### src/rtl/alu_op_sequencer_if.sv
// Command, ALU-decoder and result signal bundle for alu_op_sequencer.
// Purely combinational wiring with no latency of its own.
// Flow control is valid/ready on both the command side and the result side.
interface alu_op_sequencer_if;
  logic       cmd_valid;
  logic       cmd_ready;
  logic [3:0] cmd_a;
  logic [3:0] cmd_b;
  logic [1:0] cmd_op;
  logic [3:0] alu_a;
  logic [3:0] alu_b;
  logic [1:0] alu_s;
  logic [3:0] alu_y0;
  logic [3:0] alu_y1;
  logic [3:0] alu_y2;
  logic [3:0] alu_y3;
  logic       alu_cout;
  logic       alu_sign;
  logic       res_valid;
  logic       res_ready;
  logic [3:0] res_y;
  logic       res_flag;
  logic [1:0] res_op;
  logic       busy;

  // Environment side: issues commands, models the decoder, consumes results.
  modport master (
    output cmd_valid, cmd_a, cmd_b, cmd_op,
    output alu_y0, alu_y1, alu_y2, alu_y3, alu_cout, alu_sign,
    output res_ready,
    input  cmd_ready, alu_a, alu_b, alu_s,
    input  res_valid, res_y, res_flag, res_op, busy
  );

  // Sequencer side.
  modport slave (
    input  cmd_valid, cmd_a, cmd_b, cmd_op,
    input  alu_y0, alu_y1, alu_y2, alu_y3, alu_cout, alu_sign,
    input  res_ready,
    output cmd_ready, alu_a, alu_b, alu_s,
    output res_valid, res_y, res_flag, res_op, busy
  );
endinterface

### src/rtl/alu_op_sequencer.sv
// Generic synchronous FIFO with registered pointers and an occupancy counter.
// Read data is combinational from the head entry; a write is visible one edge later.
// push is ignored while full and pop is ignored while empty; push+pop keeps the count.
module fifo #(
  parameter int WIDTH = 8,
  parameter int DEPTH = 4
) (
  input  logic             clk,
  input  logic             rst,
  input  logic             push,
  input  logic [WIDTH-1:0] wdat,
  input  logic             pop,
  output logic [WIDTH-1:0] rdat,
  output logic             full,
  output logic             empty
);
  localparam int AW = $clog2(DEPTH);

  logic [WIDTH-1:0] mem [DEPTH];
  logic [AW-1:0]    wptr;
  logic [AW-1:0]    rptr;
  logic [AW:0]      cnt;
  logic             push_ok;
  logic             pop_ok;

  assign full    = (cnt == (AW+1)'(DEPTH));
  assign empty   = (cnt == '0);
  assign push_ok = push && !full;
  assign pop_ok  = pop && !empty;
  assign rdat    = mem[rptr];

  // Pointers wrap naturally because DEPTH is a power of two.
  always_ff @(posedge clk or posedge rst) begin
    if (rst) begin
      wptr <= '0;
      rptr <= '0;
      cnt  <= '0;
    end else begin
      if (push_ok) wptr <= wptr + AW'(1);
      if (pop_ok)  rptr <= rptr + AW'(1);
      cnt <= cnt + (AW+1)'(push_ok) - (AW+1)'(pop_ok);
    end
  end

  // Storage needs no reset; entries are only read after being written.
  always_ff @(posedge clk) begin
    if (push_ok) mem[wptr] <= wdat;
  end
endmodule

// Command sequencer for the 4-bit ALU decoder: queue {a,b,op}, drive, settle, capture.
// Push into an idle empty block at edge N: alu_* load at N+1, res_valid high after N+1+SETTLE.
// cmd_ready drops when the queue is full; a held result stalls issue until res_ready.
module alu_op_sequencer #(
  parameter int DEPTH  = 4,
  parameter int SETTLE = 1
) (
  input  logic               clk,
  input  logic               rst,
  alu_op_sequencer_if.slave  bus
);
  typedef struct packed {
    logic [3:0] a;
    logic [3:0] b;
    logic [1:0] op;
  } cmd_t;

  typedef enum logic [1:0] {ST_IDLE, ST_SETTLE, ST_HOLD} state_t;

  state_t     state;
  state_t     nxt;
  logic [3:0] cnt;
  cmd_t       wcmd;
  cmd_t       head;
  logic       fifo_full;
  logic       fifo_empty;
  logic       pop;
  logic       capture;
  logic       release_res;
  logic [3:0] sel_y;
  logic       sel_flag;

  assign wcmd = '{a: bus.cmd_a, b: bus.cmd_b, op: bus.cmd_op};

  fifo #(.WIDTH($bits(cmd_t)), .DEPTH(DEPTH)) u_fifo (
    .clk   (clk),
    .rst   (rst),
    .push  (bus.cmd_valid),
    .wdat  (wcmd),
    .pop   (pop),
    .rdat  (head),
    .full  (fifo_full),
    .empty (fifo_empty)
  );

  assign bus.cmd_ready = !fifo_full;
  assign bus.busy      = (state != ST_IDLE) || !fifo_empty;

  // State register.
  always_ff @(posedge clk or posedge rst) begin
    if (rst) state <= ST_IDLE;
    else     state <= nxt;
  end

  // Next state: a released result chains straight into the next command.
  always_comb begin
    nxt = state;
    case (state)
      ST_IDLE:   if (!fifo_empty) nxt = ST_SETTLE;
      ST_SETTLE: if (capture) nxt = ST_HOLD;
      ST_HOLD:   if (bus.res_ready) nxt = fifo_empty ? ST_IDLE : ST_SETTLE;
      default:   nxt = ST_IDLE;
    endcase
  end

  // Control strobes derived from the current state.
  always_comb begin
    pop         = 1'b0;
    capture     = 1'b0;
    release_res = 1'b0;
    case (state)
      ST_IDLE:   pop = !fifo_empty;
      ST_SETTLE: capture = (cnt == 4'(SETTLE - 1));
      ST_HOLD: begin
        release_res = bus.res_ready;
        pop         = bus.res_ready && !fifo_empty;
      end
      default: ;
    endcase
  end

  // Select the decoder output and flag matching the issued op.
  always_comb begin
    sel_y    = bus.alu_y0;
    sel_flag = 1'b0;
    case (bus.alu_s)
      2'b00: begin sel_y = bus.alu_y0; sel_flag = bus.alu_cout; end
      2'b01: begin sel_y = bus.alu_y1; sel_flag = bus.alu_sign; end
      2'b10: sel_y = bus.alu_y2;
      default: sel_y = bus.alu_y3;
    endcase
  end

  // Issue registers, settle counter and result register.
  always_ff @(posedge clk or posedge rst) begin
    if (rst) begin
      bus.alu_a     <= '0;
      bus.alu_b     <= '0;
      bus.alu_s     <= '0;
      cnt           <= '0;
      bus.res_valid <= 1'b0;
      bus.res_y     <= '0;
      bus.res_flag  <= 1'b0;
      bus.res_op    <= '0;
    end else begin
      if (pop) begin
        bus.alu_a <= head.a;
        bus.alu_b <= head.b;
        bus.alu_s <= head.op;
        cnt       <= '0;
      end else if (state == ST_SETTLE) begin
        cnt <= cnt + 4'd1;
      end
      if (capture) begin
        bus.res_y     <= sel_y;
        bus.res_flag  <= sel_flag;
        bus.res_op    <= bus.alu_s;
        bus.res_valid <= 1'b1;
      end else if (release_res) begin
        bus.res_valid <= 1'b0;
      end
    end
  end
endmodule

### src/flat_wrapper.sv
// flat-port wrapper written by rule: the top's interface ports become plain ports
module alu_op_sequencer_flat 
#(
  parameter int DEPTH  = 4,
  parameter int SETTLE = 1
)
  (clk, rst, bus_cmd_valid, bus_cmd_a, bus_cmd_b, bus_cmd_op, bus_alu_y0, bus_alu_y1, bus_alu_y2, bus_alu_y3, bus_alu_cout, bus_alu_sign, bus_res_ready, bus_cmd_ready, bus_alu_a, bus_alu_b, bus_alu_s, bus_res_valid, bus_res_y, bus_res_flag, bus_res_op, bus_busy);
  alu_op_sequencer_if bus_i ();
  input  logic clk;
  input  logic rst;
  input wire logic [$bits(bus_i.cmd_valid)-1:0] bus_cmd_valid;
  input wire logic [$bits(bus_i.cmd_a)-1:0] bus_cmd_a;
  input wire logic [$bits(bus_i.cmd_b)-1:0] bus_cmd_b;
  input wire logic [$bits(bus_i.cmd_op)-1:0] bus_cmd_op;
  input wire logic [$bits(bus_i.alu_y0)-1:0] bus_alu_y0;
  input wire logic [$bits(bus_i.alu_y1)-1:0] bus_alu_y1;
  input wire logic [$bits(bus_i.alu_y2)-1:0] bus_alu_y2;
  input wire logic [$bits(bus_i.alu_y3)-1:0] bus_alu_y3;
  input wire logic [$bits(bus_i.alu_cout)-1:0] bus_alu_cout;
  input wire logic [$bits(bus_i.alu_sign)-1:0] bus_alu_sign;
  input wire logic [$bits(bus_i.res_ready)-1:0] bus_res_ready;
  output wire logic [$bits(bus_i.cmd_ready)-1:0] bus_cmd_ready;
  output wire logic [$bits(bus_i.alu_a)-1:0] bus_alu_a;
  output wire logic [$bits(bus_i.alu_b)-1:0] bus_alu_b;
  output wire logic [$bits(bus_i.alu_s)-1:0] bus_alu_s;
  output wire logic [$bits(bus_i.res_valid)-1:0] bus_res_valid;
  output wire logic [$bits(bus_i.res_y)-1:0] bus_res_y;
  output wire logic [$bits(bus_i.res_flag)-1:0] bus_res_flag;
  output wire logic [$bits(bus_i.res_op)-1:0] bus_res_op;
  output wire logic [$bits(bus_i.busy)-1:0] bus_busy;
  assign bus_i.cmd_valid = bus_cmd_valid;
  assign bus_i.cmd_a = bus_cmd_a;
  assign bus_i.cmd_b = bus_cmd_b;
  assign bus_i.cmd_op = bus_cmd_op;
  assign bus_i.alu_y0 = bus_alu_y0;
  assign bus_i.alu_y1 = bus_alu_y1;
  assign bus_i.alu_y2 = bus_alu_y2;
  assign bus_i.alu_y3 = bus_alu_y3;
  assign bus_i.alu_cout = bus_alu_cout;
  assign bus_i.alu_sign = bus_alu_sign;
  assign bus_i.res_ready = bus_res_ready;
  assign bus_cmd_ready = bus_i.cmd_ready;
  assign bus_alu_a = bus_i.alu_a;
  assign bus_alu_b = bus_i.alu_b;
  assign bus_alu_s = bus_i.alu_s;
  assign bus_res_valid = bus_i.res_valid;
  assign bus_res_y = bus_i.res_y;
  assign bus_res_flag = bus_i.res_flag;
  assign bus_res_op = bus_i.res_op;
  assign bus_busy = bus_i.busy;
  alu_op_sequencer #(.DEPTH(DEPTH), .SETTLE(SETTLE)) u_core (.clk(clk), .rst(rst), .bus(bus_i));
endmodule
### config.mk
export PLATFORM = asap7
export DESIGN_NAME = alu_op_sequencer_flat
export DESIGN_NICKNAME = d
export VERILOG_FILES = /design/src/rtl/alu_op_sequencer_if.sv /design/src/rtl/alu_op_sequencer.sv /design/src/flat_wrapper.sv
export SDC_FILE = /design/constraint.sdc
export NUM_CORES = 1
export LEC_CHECK = 0
export ABC_AREA = 0
export BUFFER_PORTS_ARGS = -buffer_cell BUFx2_ASAP7_75t_R
export CORE_MARGIN = 1.2
export CORE_UTILIZATION = 60
export CORNER = WC
export DETAILED_ROUTE_END_ITERATION = 10
export GPL_ROUTABILITY_DRIVEN = 0
export PLACE_DENSITY = 0.84
export RECOVER_POWER = 100
export SLEW_MARGIN = 10
export SYNTH_ARGS = -nofsm -noshare
export SYNTH_HDL_FRONTEND = slang
export SYNTH_SLANG_ARGS = --single-unit
### constraint.sdc
# times in ps, capacitances in fF
create_clock -name clk -period 910 [get_ports clk]
set_input_delay 91 -clock clk [delete_from_list [all_inputs] [get_ports clk]]
set_output_delay 91 -clock clk [all_outputs]
set_load 0.5 [all_outputs]
# Yosys cells after proc, flatten, opt, wreduce, memory -nomap -nowiden
# Memories as Yosys holds them, arrays and structs flattened. A register that Yosys moved wholly into a read port is not among the register bits.
# Index checks and enable logic that the tools add are counted.
# Widths: inputs -> output; s select.
[word_totals]
mem_bits_rw = 40
out_inout_bits = 20
inputBits = 32
register_bits = 21
n_memories = 1
elab_cells = 53
[classes]
eq_ne = 8
addsub = 5
muxes = 16
n_reduce_logical = 14
[mem_list]
columns = ["name", "words", "width", "read_ports", "rd_ports_with_merged_regs", "wr", "line", "text"]
rows = [
  ["u_core.u_fifo.mem", 4, 10, 1, 1, 1, "alu_op_sequencer.sv:19", "logic [WIDTH-1:0] mem [DEPTH];"],
]
[ops]
columns = ["operator", "n"]
rows = [
  ["$pmux 4 s3", 1],
  ["$mux 4", 2],
  ["$mux 1", 7],
  ["$mux 2", 3],
  ["$pmux 2 s3", 1],
  ["$reduce_bool 2->1", 3],
  ["$add 2x1->2 const B", 2],
  ["$add 4x1->4 const B", 1],
  ["$eq 2x1->1 const B", 2],
  ["$eq 2x2->1 const B", 2],
  ["$logic_not 2->1", 2],
  ["$logic_not 4->1", 1],
  ["$ne 2x2->1 const B", 2],
  ["$pmux 1 s2", 2],
  ["$add 3x1->3", 1],
  ["$eq 3x3->1 const B", 1],
  ["$logic_and 1x1->1", 3],
  ["$logic_not 3->1", 1],
  ["$reduce_and 3->1", 1],
  ["$sub 3x1->3", 1],
  ["$logic_not 1->1", 2],
  ["$ne 2x1->1 const B", 1],
  ["$logic_or 1x1->1", 1],
]

# Logic depth before layout (Yosys ltp)
# Gate-level depths: netlist of the first run.
[depth]
depth_word = 6
mapped_depth = 9
ltp_nobuf = 7

# Cells and area by module
# From an unflattened synthesis of the first run, not the netlist that was laid out.
[unflattened]
cells_unflattened = 400
area_unflattened_um2 = 52.561
[by_module_without_submodules]
columns = ["module", "instances", "cells_each", "seq_area_each_um2", "area_per_inst_um2"]
rows = [
  ["fifo", 1, 258, 14.318, 33.374],
  ["alu_op_sequencer", 1, 142, 9.098, 19.187],
]

# Worst setup path before layout of the first run
# Ideal clock, no wire load.
[synth_path]
kind = "register to register"
from = "reg u_core.u_fifo.cnt[1]"
to = "reg u_core.u_fifo.cnt[2]"
stages_incl_launch_ff = 9
setup_time_ps = 34.3
period_less_slack_ps = 469.6
path_slack_ps = 440.4
t_arrival_ps = 435.3
required_time_ps = 875.7
path_buffers = 1
cell_sequence = "DFFASRHQNx1 -> AND3x1 -> OR2x6 -> BUFx12f -> NAND2x1 -> AOI21x1 -> FAx1 -> XNOR2x2 -> XNOR2x2"
[synth_between]
elab_chain_cells = 6
word_cells_on_any_way = 10
cone_classes = "add/sub (2); eq/ne (1); mux (1); reduce/logical (6)"
[synth_lines]
columns = ["element", "line", "text"]
rows = [
  ["from (decl)", "alu_op_sequencer.sv:22", "logic [AW:0] cnt;"],
  ["from (signal assigned)", "alu_op_sequencer.sv:41", "cnt <= cnt + (AW+1)'(push_ok) - (AW+1)'(pop_ok);"],
  ["parallel branches: the longest is 5 deep, another holds $add 3x1->3", "n/a", ""],
  ["$sub 3x1->3 (*)", "alu_op_sequencer.sv:41", ""],
]
# Every way passes the cells marked *.
# A chain may end at the register's enable or synchronous reset.

# Final worst setup path of the first run
[layout_path]
from = "reg u_core.state[1]"
to = "reg u_core.u_fifo.cnt[2]"
[layout_between]
elab_chain_cells = 4
word_cells_on_any_way = 5
cone_classes = "add/sub (1); eq/ne (1); mux (1); reduce/logical (2)"
[layout_lines]
columns = ["element", "line", "text"]
rows = [
  ["from (decl)", "alu_op_sequencer.sv:70", "state_t state;"],
  ["from (signal assigned)", "alu_op_sequencer.sv:102", "else state <= nxt;"],
  ["$eq 2x2->1 / $logic_not 2->1 (equally long branches)", "alu_op_sequencer.sv:121", "case (state)"],
  ["$pmux 1 s2 (*)", "alu_op_sequencer.sv:121", ""],
  ["$logic_and 1x1->1 (*)", "alu_op_sequencer.sv:29", "assign pop_ok = pop && !empty;"],
  ["$sub 3x1->3 (*)", "alu_op_sequencer.sv:41", ""],
]
# Mark *: on every way between the ends. The rest lies on a longest branch, timed or not.

==> run_results.csv, run 1 <==
group,metric,value,unit
outcome,outcome,"complete, but fails checks",
outcome,violations,"max-slew violations",
die,dieArea,135,µm²
setup_path,worstPathCellList,"OAI21x1, NOR2x1, NAND2x1, AOI21x1, FAx1, XNOR2x2, XNOR2x2",
logic_synthesis,synthAdderAreaFrac,0.400,%
logic_synthesis,synth_compound_gate_area_share,21.7,%
power,p_leak,549,nW
logic_synthesis,ys_ff_latch,71,
sta,worst_pin_slew,414,ps
clock_network,cts_root_buf,"BUFx2",
worst_hold_path,min_path_cells,3,
sta,hold_viol,0,
sta,slew_viol_final,32,
sta,holdWs,23.0,ps
clock_network,cts_setup_buffers,0,
finish,antenna_cells,0,
logic_synthesis,syn_area_per_cell,0.133,µm²
setup_path,path_class,"reg -> reg",
logic_synthesis,synth_seq_area_share,45.9,%
global_routing,grt_util_all_layers,8.40,%
detailed_routing,via_count,3406,
logic_synthesis,yosysWarnings,1,
setup_path,slowest_delay,141,ps
worst_hold_path,hold_end,"u_core.state[1]",
detailed_routing,drtIter0Drc,98,
clock_network,clockBufferDepth,2,
power,p_per_area,6930,nW/µm²
finish,final_cell_mix,"BUFx2 (63), INVx1 (57), AO21x1 (52)",
sta,rsz0062_at_grt,"no",
logic_synthesis,synth_xor_area_share,2.20,%
logic_synthesis,synthDistinctLibCells,29,
finish,seq_area,23.4,µm²
flow_run,cap_violations,0,
die,coreArea,81.8,µm²
sta,layout_worst_path_cycle_share,61.6,%
setup_path,path_max_fanout,12,
global_routing,grt_first_pass_wirelength,1480,µm
die,top_level_ports,52,
clock_network,cts_resized,0,
placement,portBuffers,51,
global_routing,grt_max_degree,42,
global_routing,grt_overflow,0,
die,rows,33,
global_routing,grt_pass1_vias,3125,
finish,synthToLayoutAreaGrowth,12.2,%
power,ir_drop,1.87,mV
sta,setup_viol,0,
sta,max_freq,1780,MHz
logic_synthesis,syn_inst,383,
setup_path,cp-start-kind,"register",
detailed_routing,avgRoutedWirePerCell,1.71,µm
setup_path,worstPathRequired,989,ps
clock_network,clk_pin_slew_worst_paths,59,ps
placement,dpl.hpwl,645,µm
sta,slew_headroom,-29.4,%
detailed_routing,drc,0,
finish,fillCellCount,474,
placement,placed_cell_area,55.8,µm²
clock_network,clock-sinks,71,
clock_network,cts_tree,"built",
die,start_util,62.4,%
detailed_routing,drtAntennaViolNets,0,
finish,finalNetCount,486,
worst_hold_path,hp-class,"in -> reg",
clock_network,clkLatencyLatePin,98,ps
sta,fin_setup_tns,0,ps
setup_path,startpoint,"u_core.state[1]",
logic_synthesis,synth_comb_area_leader,"compound AO/OA/AOI/OAI gates",
setup_path,cpMaxStageDelayCell,"DFFASRHQNx1",
sta,skew,11.5,ps
worst_hold_path,hold_start,"bus_res_ready",
finish,final_common_cell,"BUFx2",
setup_path,cp.arrival,640,ps
setup_path,worstReg2RegStart,"u_core.state[1]",
setup_path,timing.rr.end,"u_core.u_fifo.cnt[2]",
setup_path,path_common_cell,"XNOR2x2",
finish,multi_input_area,22.7,µm²
finish,fin_area,57.3,µm²
sta,min_period,561,ps
detailed_routing,drt-pass1-iter-count,4,
detailed_routing,routed_wl,895,µm
clock_network,htree_levels,3,
setup_path,endpoint_kind,"register",
clock_network,numCtsBuffers,9,
die,die_y,11.6,µm
die,dieWidth,11.6,µm
finish,drive_gt1_share,30.1,%
detailed_routing,drt-vias-per-instance,6.50,
setup_path,rrSetupSlack,349,ps
setup_path,ff2ff_path_depth,7,
logic_synthesis,yosys.area_share.simple,20.3,%
logic_synthesis,syn_area,51.0,µm²
clock_network,hold_buffers,0,
## stage by stage
stage	utilization [%]	setup slack [ps]	total power [mW]	std cells
floorplan	-	440	0.337	413
global placement	68.2	362	0.352	508
detailed placement	68.2	350	0.355	508
CTS	70.1	346	0.399	524
global route	70.0	331	0.413	524
finish	70.0	349	0.397	524
## power breakdown
part | switching (mW) | total [mW] | internal [mW]
sequential | 0.0298 | 0.165 | 0.135
clock | 0.0248 | 0.0454 | 0.0207
combinational | 0.0841 | 0.187 | 0.102
total | 0.139 | 0.397 | 0.258
## worst max path at each step
stage	end	slack [ps]	cells past startpoint
floorplan	u_core.u_fifo.cnt[2]	440	8
global placement	u_core.u_fifo.cnt[2]	362	7
detailed placement	u_core.u_fifo.cnt[2]	350	7
CTS	u_core.u_fifo.cnt[2]	346	7
global route	u_core.u_fifo.cnt[2]	331	7
finish	u_core.u_fifo.cnt[2]	349	7
## cells in the mapped netlist
master       count  area share (%)
TIEHIx1          1           0.086
XNOR2x2          5             1.6
OAI21x1          3            0.69
AO21x1          52             8.9
INVx1           56             4.8
AO32x1           1            0.23
OR2x6            1            0.34
AOI21x1          2            0.46
NAND2x1         35             6.0
BUFx12f          1            0.51
OR2x2            1            0.17
AO211x2          4             1.8
NOR2x1          24             4.1
OA21x2          15             3.0
DFFHQNx1        40              23
OR5x1            1            0.23
AND2x2          13             2.2
BUFx3            8             1.4
BUFx2           10             1.4
BUFx6f           4             1.1
FAx1             1            0.40
DFFASRHQNx1     31              23
OA211x2         29             6.6
XOR2x2           2            0.63
OR4x1            1            0.20
INVx2            1            0.11
AND4x1           1            0.20
AND3x1          26             4.5
OR3x1           14             2.4
## final cells by class
type	count	share of cell area, %
sequential	71	40.9
multi-input combinational	231	39.7
timing repair buffer	52	6.62
inverter	57	4.35
tap	66	3.36
tie	31	2.37
clock buffer	13	2.34
clock inverter	3	0.382
## worst max-delay path, delay by kind of cell, from the launching register on
| kind | cells | cell delay [ps] |
|---|---|---|
| adder cells (fa/ha/maj) | 1 | 40 |
| XOR/XNOR | 2 | 108 |
| AO/OA/AOI/OAI | 2 | 100 |
| AND/OR/NAND/NOR | 2 | 152 |
| flip-flops | 1 | 141 |
## sequential cells by signal (all words and copies together) (netlist names)
register and cells:
u_core.u_fifo.wptr 2, u_core.bus.alu_a 4, u_core.bus.res_valid 1, u_core.bus.res_y 4, u_core.bus.alu_b 4, u_core.u_fifo.rptr 2
u_core.bus.res_op 2, u_core.cnt 4, u_core.bus.alu_s 2, u_core.state 2, u_core.u_fifo.cnt 3, u_core.u_fifo.mem 40
u_core.bus.res_flag 1
## cell families (layout without fill, tap and decap cells)
group                    Yosys count  count (layout)
AND/OR/NAND/NOR                  117             117
buffers and inverters             80             125
AO/OA/AOI/OAI                    106             106
XOR/XNOR                           7               7
adder cells (fa/ha/maj)            1               1
other                              1              31
flip-flops                        71              71
## routing by layer
metal  track usage (%)  vias to the layer above  routed length (µm)
M1                   -                     1366                   -
M2                20.0                     1829                 359
M3                15.8                      185                 408
M4                2.29                       26                  97
M5                3.28                        0                  29
M6                   0                        0                   0
M7                   0                        -                   0
Power figures use the tool's default switching activity.
==> inputs of run 2 (changes only) <==
Settings changed: ABC_AREA 0 to 1, CORE_UTILIZATION 60 to 53, PLACE_DENSITY 0.84 to 0.78.
Clock period 910 ps to 450 ps, I/O delays scaled along.
==> run_results.csv, run 2 <==
group,metric,value,unit
logic_synthesis,synthFlopType,"DFFHQNx1",
logic_synthesis,yosysMostFrequentCell,"NAND2x1",
sta,fin_setup_tns,0,ps
finish,fin_area,65.9,µm²
detailed_routing,drt-vias-per-instance,6.03,
die,dieArea,158,µm²
logic_synthesis,synth_top_area_share,21.4,%
logic_synthesis,synth.area.top_cells,"DFFASRHQNx1 (21%), DFFHQNx1 (21%), NAND2x1 (14%)",
finish,fillCellCount,558,
setup_path,path_class,"reg -> reg",
setup_path,crit_path_end,"u_core.u_fifo.cnt[1]",
logic_synthesis,syn_area_per_cell,0.129,µm²
die,start_util,54.5,%
finish,antenna_cells,0,
sta,skew,12.0,ps
logic_synthesis,yosysTopAreaCell,"DFFASRHQNx1",
logic_synthesis,async_flop_share,43.7,%
detailed_routing,drt-pass1-iter-count,3,
sta,slew_viol_final,32,
sta,max_freq,2380,MHz
die,rows,37,
placement,portBuffers,51,
setup_path,timing.rr.end,"u_core.u_fifo.cnt[1]",
worst_hold_path,hold_start,"bus_cmd_a[3]",
placement,dpl.hpwl,701,µm
setup_path,crit_family,"flip-flops",
clock_network,clkLatencyLatePin,99,ps
detailed_routing,drtIter0Drc,74,
global_routing,grt_max_degree,42,
detailed_routing,routed_wl,982,µm
flow_run,cap_violations,0,
setup_path,worstPathCellList,"OAI21x1, NOR2x1, OA21x2, FAx1, INVx1",
sta,hold_viol,0,
logic_synthesis,syn_inst,428,
setup_path,worstPathRequired,516,ps
setup_path,rrSetupSlack,30,ps
logic_synthesis,syn_area,55.0,µm²
clock_network,cts_setup_buffers,0,
logic_synthesis,synthTopCellsByCount,"NAND2x1 (86), INVx1 (70), OAI21x1 (61), DFFHQNx1 (40)",
clock_network,clock-sinks,71,
detailed_routing,drc,0,
power,p_leak,636,nW
finish,largest_reg_flops,40,
finish,drive_gt1_share,26.5,%
setup_path,path_max_fanout,7,
clock_network,htree_levels,3,
logic_synthesis,synth_xor_area_share,2.04,%
die,coreArea,101,µm²
sta,slew_headroom,-26.1,%
setup_path,cp_num_buf_inv,1,
logic_synthesis,synth_compound_gate_area_share,23.2,%
setup_path,endpoint_kind,"register",
setup_path,worstReg2RegStart,"u_core.u_fifo.cnt[2]",
clock_network,cts_root_buf,"BUFx2",
clock_network,clk_pin_slew_worst_paths,61,ps
global_routing,grt_util_all_layers,7.85,%
finish,synthToLayoutAreaGrowth,19.8,%
sta,setup_viol,0,
sta,rsz0062_at_grt,"no",
global_routing,grt_overflow,0,
finish,final_common_cell,"BUFx2",
logic_synthesis,synth_seq_area_share,42.6,%
sta,layout_worst_path_cycle_share,93.3,%
outcome,violations,"max-slew violations",
power,ir_drop,4.78,mV
finish,final_cell_mix,"BUFx2 (101), NAND2x1 (86), INVx1 (70)",
placement,placed_cell_area,61.8,µm²
logic_synthesis,synthDistinctLibCells,24,
detailed_routing,avgRoutedWirePerCell,1.57,µm
global_routing,grt_first_pass_wirelength,1660,µm
setup_path,cp.arrival,486,ps
logic_synthesis,ys_ff_latch,71,
setup_path,critical_path_cell_count,5,
die,die_y,12.6,µm
clock_network,cts_tree,"built",
logic_synthesis,synthAdderAreaFrac,0.371,%
sta,worst_pin_slew,404,ps
die,top_level_ports,52,
detailed_routing,via_count,3770,
outcome,outcome,"complete, but fails checks",
setup_path,cp-start-kind,"register",
clock_network,numCtsBuffers,9,
finish,top_register,"u_core.u_fifo.mem",
logic_synthesis,synth_comb_area_leader,"simple AND/OR/NAND/NOR gates",
setup_path,cpMaxStageDelayCell,"DFFASRHQNx1",
worst_hold_path,hp-class,"in -> reg",
logic_synthesis,yosysWarnings,1,
setup_path,startpoint,"u_core.u_fifo.cnt[2]",
power,p_per_area,12800,nW/µm²
global_routing,grt_pass1_vias,3603,
setup_path,ff2ff_path_depth,5,
sta,min_period,420,ps
setup_path,slowest_delay,135,ps
logic_synthesis,yosys.area_share.simple,23.8,%
die,dieWidth,12.6,µm
finish,finalNetCount,579,
clock_network,clockBufferDepth,2,
detailed_routing,drtAntennaViolNets,0,
[run 2: cell types whose count changed after synthesis, sizes merged, moves of 9 or more]
cell,change
OR3,-9
NOR2,+10
AND3,-23
OA211,-29
NAND2,+52
OAI21,+58
AOI21,+10
INV,+13
AO21,-30
[run 2: worst register-to-register path: cells and delay by family, from the launching register on]
| family | cells | stage delay (ps) |
|---|---|---|
| AO/OA/AOI/OAI | 2 | 123 |
| adder cells (fa/ha/maj) | 1 | 66 |
| buffers and inverters | 1 | 21 |
| flip-flops | 1 | 135 |
| AND/OR/NAND/NOR | 1 | 46 |
[run 2: cell families after synthesis]
kind of cell	after synthesis
XOR/XNOR	7
other	1
flip-flops	71
AND/OR/NAND/NOR	145
AO/OA/AOI/OAI	115
adder cells (fa/ha/maj)	1
buffers and inverters	88
[run 2: layout make-up]
class / instances / area [µm²] / share of cell area, %
inverters: 70 / 3.06 / 4.64
tie cells: 31 / 1.36 / 2.06
flip-flops and latches: 71 / 23.4 / 35.5
well taps: 74 / 2.16 / 3.27
multi-input cells: 268 / 27.2 / 41.2
clock buffers: 15 / 1.60 / 2.43
clock inverters: 1 / 0.0729 / 0.111
repair buffers: 95 / 7.10 / 10.8
[run 2: timing repair]
item,in CTS,in global routing
hold buffers,28,6
endpoints found under the hold margin,78,7
gates resized for setup,0,0
[run 2: how the worst min path moves through the flow]
stage / end / slack [ps] / cells past startpoint
floorplan: u_core.bus.res_flag / 52 / 2
global placement: u_core.bus.res_flag / 83 / 3
detailed placement: u_core.bus.res_flag / 83 / 3
CTS: u_core.bus.res_y[0] / 0.2 / 4
global route: u_core.u_fifo.mem[3][0] / 0.008 / 4
finish: u_core.u_fifo.mem[2][9] / 7 / 4
[run 2: where the power goes]
group	internal, mW	switching [mW]
Clock	0.0474	0.0493
Sequential	0.260	0.0422
Combinational	0.189	0.255
Total	0.496	0.346
[run 2: through the flow]
step / power [mW] / setup WS [ps] / utilization (%) / cells / hold WS [ps]
6_report: 0.843 / 30.0 / 65.4 / 625 / 6.76
5_1_grt: 0.881 / 12.5 / 65.4 / 625 / 0.00773
4_1_cts: 0.846 / 28.4 / 64.9 / 619 / 0.230
3_5_place_dp: 0.745 / 30.1 / 61.3 / 575 / 83.3
3_3_place_gp: 0.738 / 44.6 / 61.3 / 575 / 82.7
2_1_floorplan: 0.681 / 32.4 / - / 458 / 52.4
[run 2: metal layers]
| metal | wire length (µm) | track usage, % |
|---|---|---|
| M7 | 0 | 0 |
| M6 | 0 | 0 |
| M5 | 26 | 2.58 |
| M4 | 66 | 1.87 |
| M3 | 466 | 15.3 |
| M2 | 423 | 18.6 |
==> inputs of run 3 (changes only) <==
Settings changed: ABC_AREA 1 to default, CORE_UTILIZATION 53 to 52, PLACE_DENSITY 0.78 to 0.77, SLEW_MARGIN 10 to default.
==> run_results.csv, run 3 (synthesis gave the netlist of run 1 again) <==
group,metric,value,unit
finish,largest_reg_flops,40,
outcome,violations,"max-slew violations",
sta,slew_headroom,-23.5,%
clock_network,clkLatencyLatePin,98,ps
detailed_routing,wl_m3,449,µm
sta,skew,10.2,ps
power,ir_drop,4.58,mV
placement,portBuffers,51,
flow_run,cap_violations,0,
die,coreArea,95.5,µm²
sta,layout_worst_path_cycle_share,97.7,%
setup_path,crit_family,"flip-flops",
detailed_routing,via_count,3541,
setup_path,worstReg2RegStart,"u_core.u_fifo.cnt[0]",
power,p_leak,586,nW
global_routing,grt_overflow,0,
power,p_per_area,13600,nW/µm²
setup_path,rrSetupSlack,10,ps
finish,antenna_cells,0,
setup_path,startpoint,"u_core.u_fifo.cnt[0]",
sta,min_period,440,ps
finish,fillCellCount,539,
finish,finalNetCount,518,
sta,hold_viol,0,
worst_hold_path,hp-class,"in -> reg",
sta,rsz0062_at_grt,"yes",
clock_network,numCtsBuffers,9,
worst_hold_path,hold_start,"bus_cmd_b[0]",
global_routing,grt_pass1_vias,3298,
clock_network,clock-sinks,71,
clock_network,cts_tree,"built",
setup_path,endpoint_kind,"register",
setup_path,cpMaxStageDelayCell,"DFFASRHQNx1",
setup_path,cp.arrival,509,ps
finish,seq_area,23.4,µm²
setup_path,cp-start-kind,"register",
clock_network,htree_levels,3,
sta,max_freq,2270,MHz
detailed_routing,avgRoutedWirePerCell,1.68,µm
detailed_routing,drc,0,
placement,dpl.hpwl,679,µm
detailed_routing,routed_wl,946,µm
clock_network,clockBufferDepth,2,
clock_network,clk_pin_slew_worst_paths,54,ps
finish,multi_input_area,23.0,µm²
finish,final_util,62.9,%
finish,top_register,"u_core.u_fifo.mem",
outcome,outcome,"complete, but fails checks",
detailed_routing,drtAntennaViolNets,0,
die,top_level_ports,52,
setup_path,worstPathRequired,519,ps
finish,drive_gt1_share,35.5,%
detailed_routing,route.m4.wl,90,µm
finish,final_common_cell,"BUFx2",
finish,synthToLayoutAreaGrowth,17.6,%
sta,slew_viol_final,32,
die,dieWidth,12.3,µm
setup_path,slowest_delay,123,ps
sta,setup_viol,0,
setup_path,path_common_cell,"XNOR2x2",
die,start_util,53.4,%
die,dieArea,151,µm²
sta,worst_pin_slew,395,ps
sta,fin_setup_tns,0,ps
setup_path,path_class,"reg -> reg",
global_routing,grt_util_all_layers,7.81,%
finish,final_cell_mix,"BUFx2 (93), INVx1 (56), AO21x1 (52)",
die,die_y,12.3,µm
clock_network,cts_root_buf,"BUFx2",
setup_path,worstPathCellList,"AND3x4, OR2x6, NAND2x2, AOI21x1, FAx1, XNOR2x2, XNOR2x2",
detailed_routing,drt-pass1-iter-count,3,
detailed_routing,drt-vias-per-instance,6.30,
setup_path,path_max_fanout,4,
global_routing,grt_max_degree,42,
detailed_routing,drtIter0Drc,101,
die,rows,36,
detailed_routing,m2Wirelength,382,µm
global_routing,grt_first_pass_wirelength,1550,µm
setup_path,cp_num_buf_inv,0,
-- run 3: stage by stage --
step	hold WS [ps]	worst slack [ps]	cell area [µm²]	power (mW)	instances
after floorplan	55.9	-7.27	52.4	0.683	413
after global placement	90.7	22.0	57.0	0.725	526
after detailed placement	90.8	9.40	57.0	0.732	526
after CTS	0.833	3.02	59.5	0.818	555
after global routing	0.751	-3.50	60.0	0.853	562
final	6.17	10.2	60.0	0.819	562
-- run 3: tightest hold or removal path, cell delays in order --
cell,delay (ps)
BUFx2,23
BUFx2,31
AO21x1,32
-- run 3: final timing paths --
kind	depth (start not counted)	endpoint
max	7	u_core.u_fifo.cnt[2]
min	3	u_core.u_fifo.mem[0][2]
max reg2reg	7	u_core.u_fifo.cnt[2]
min reg2reg	2	u_core.u_fifo.mem[2][0]
max in group asynchronous	3	u_core.bus.res_y[3]
min in group asynchronous	3	u_core.cnt[1]
-- run 3: timing repair --
action,4_1_cts,5_1_grt
endpoints found under the hold margin,74,10
setup buffers,0,1
cloned,0,0
resized for setup,1,1
setup endpoints to repair,1,1
hold buffers,13,6
pin swaps,0,1
-- run 3: where the power goes --
group | switching (mW) | internal, mW | leakage (nW)
registers | 0.0471 | 0.273 | 197
logic | 0.191 | 0.221 | 366
clock network | 0.0515 | 0.0354 | 22.9
total | 0.289 | 0.529 | 586
-- run 3: cell type report --
cell class              count  area share [%]
inverters                  57            4.18
flip-flops and latches     71            39.0
well taps                  72            3.50
multi-input cells         231            38.4
clock buffers              12            1.89
tie cells                  31            2.26
clock inverters             4           0.534
repair buffers             84            10.3
-- run 3: metal layers --
layer  up-vias  global-route usage (%)  part of all wire, %
M7           -                       0                    0
M2        1905                    18.4                   40
M3         178                    15.2                   47
M1        1430                       -                    -
M6           0                       0                    0
M5           0                    2.65                  2.4
M4          28                    2.01                  9.5
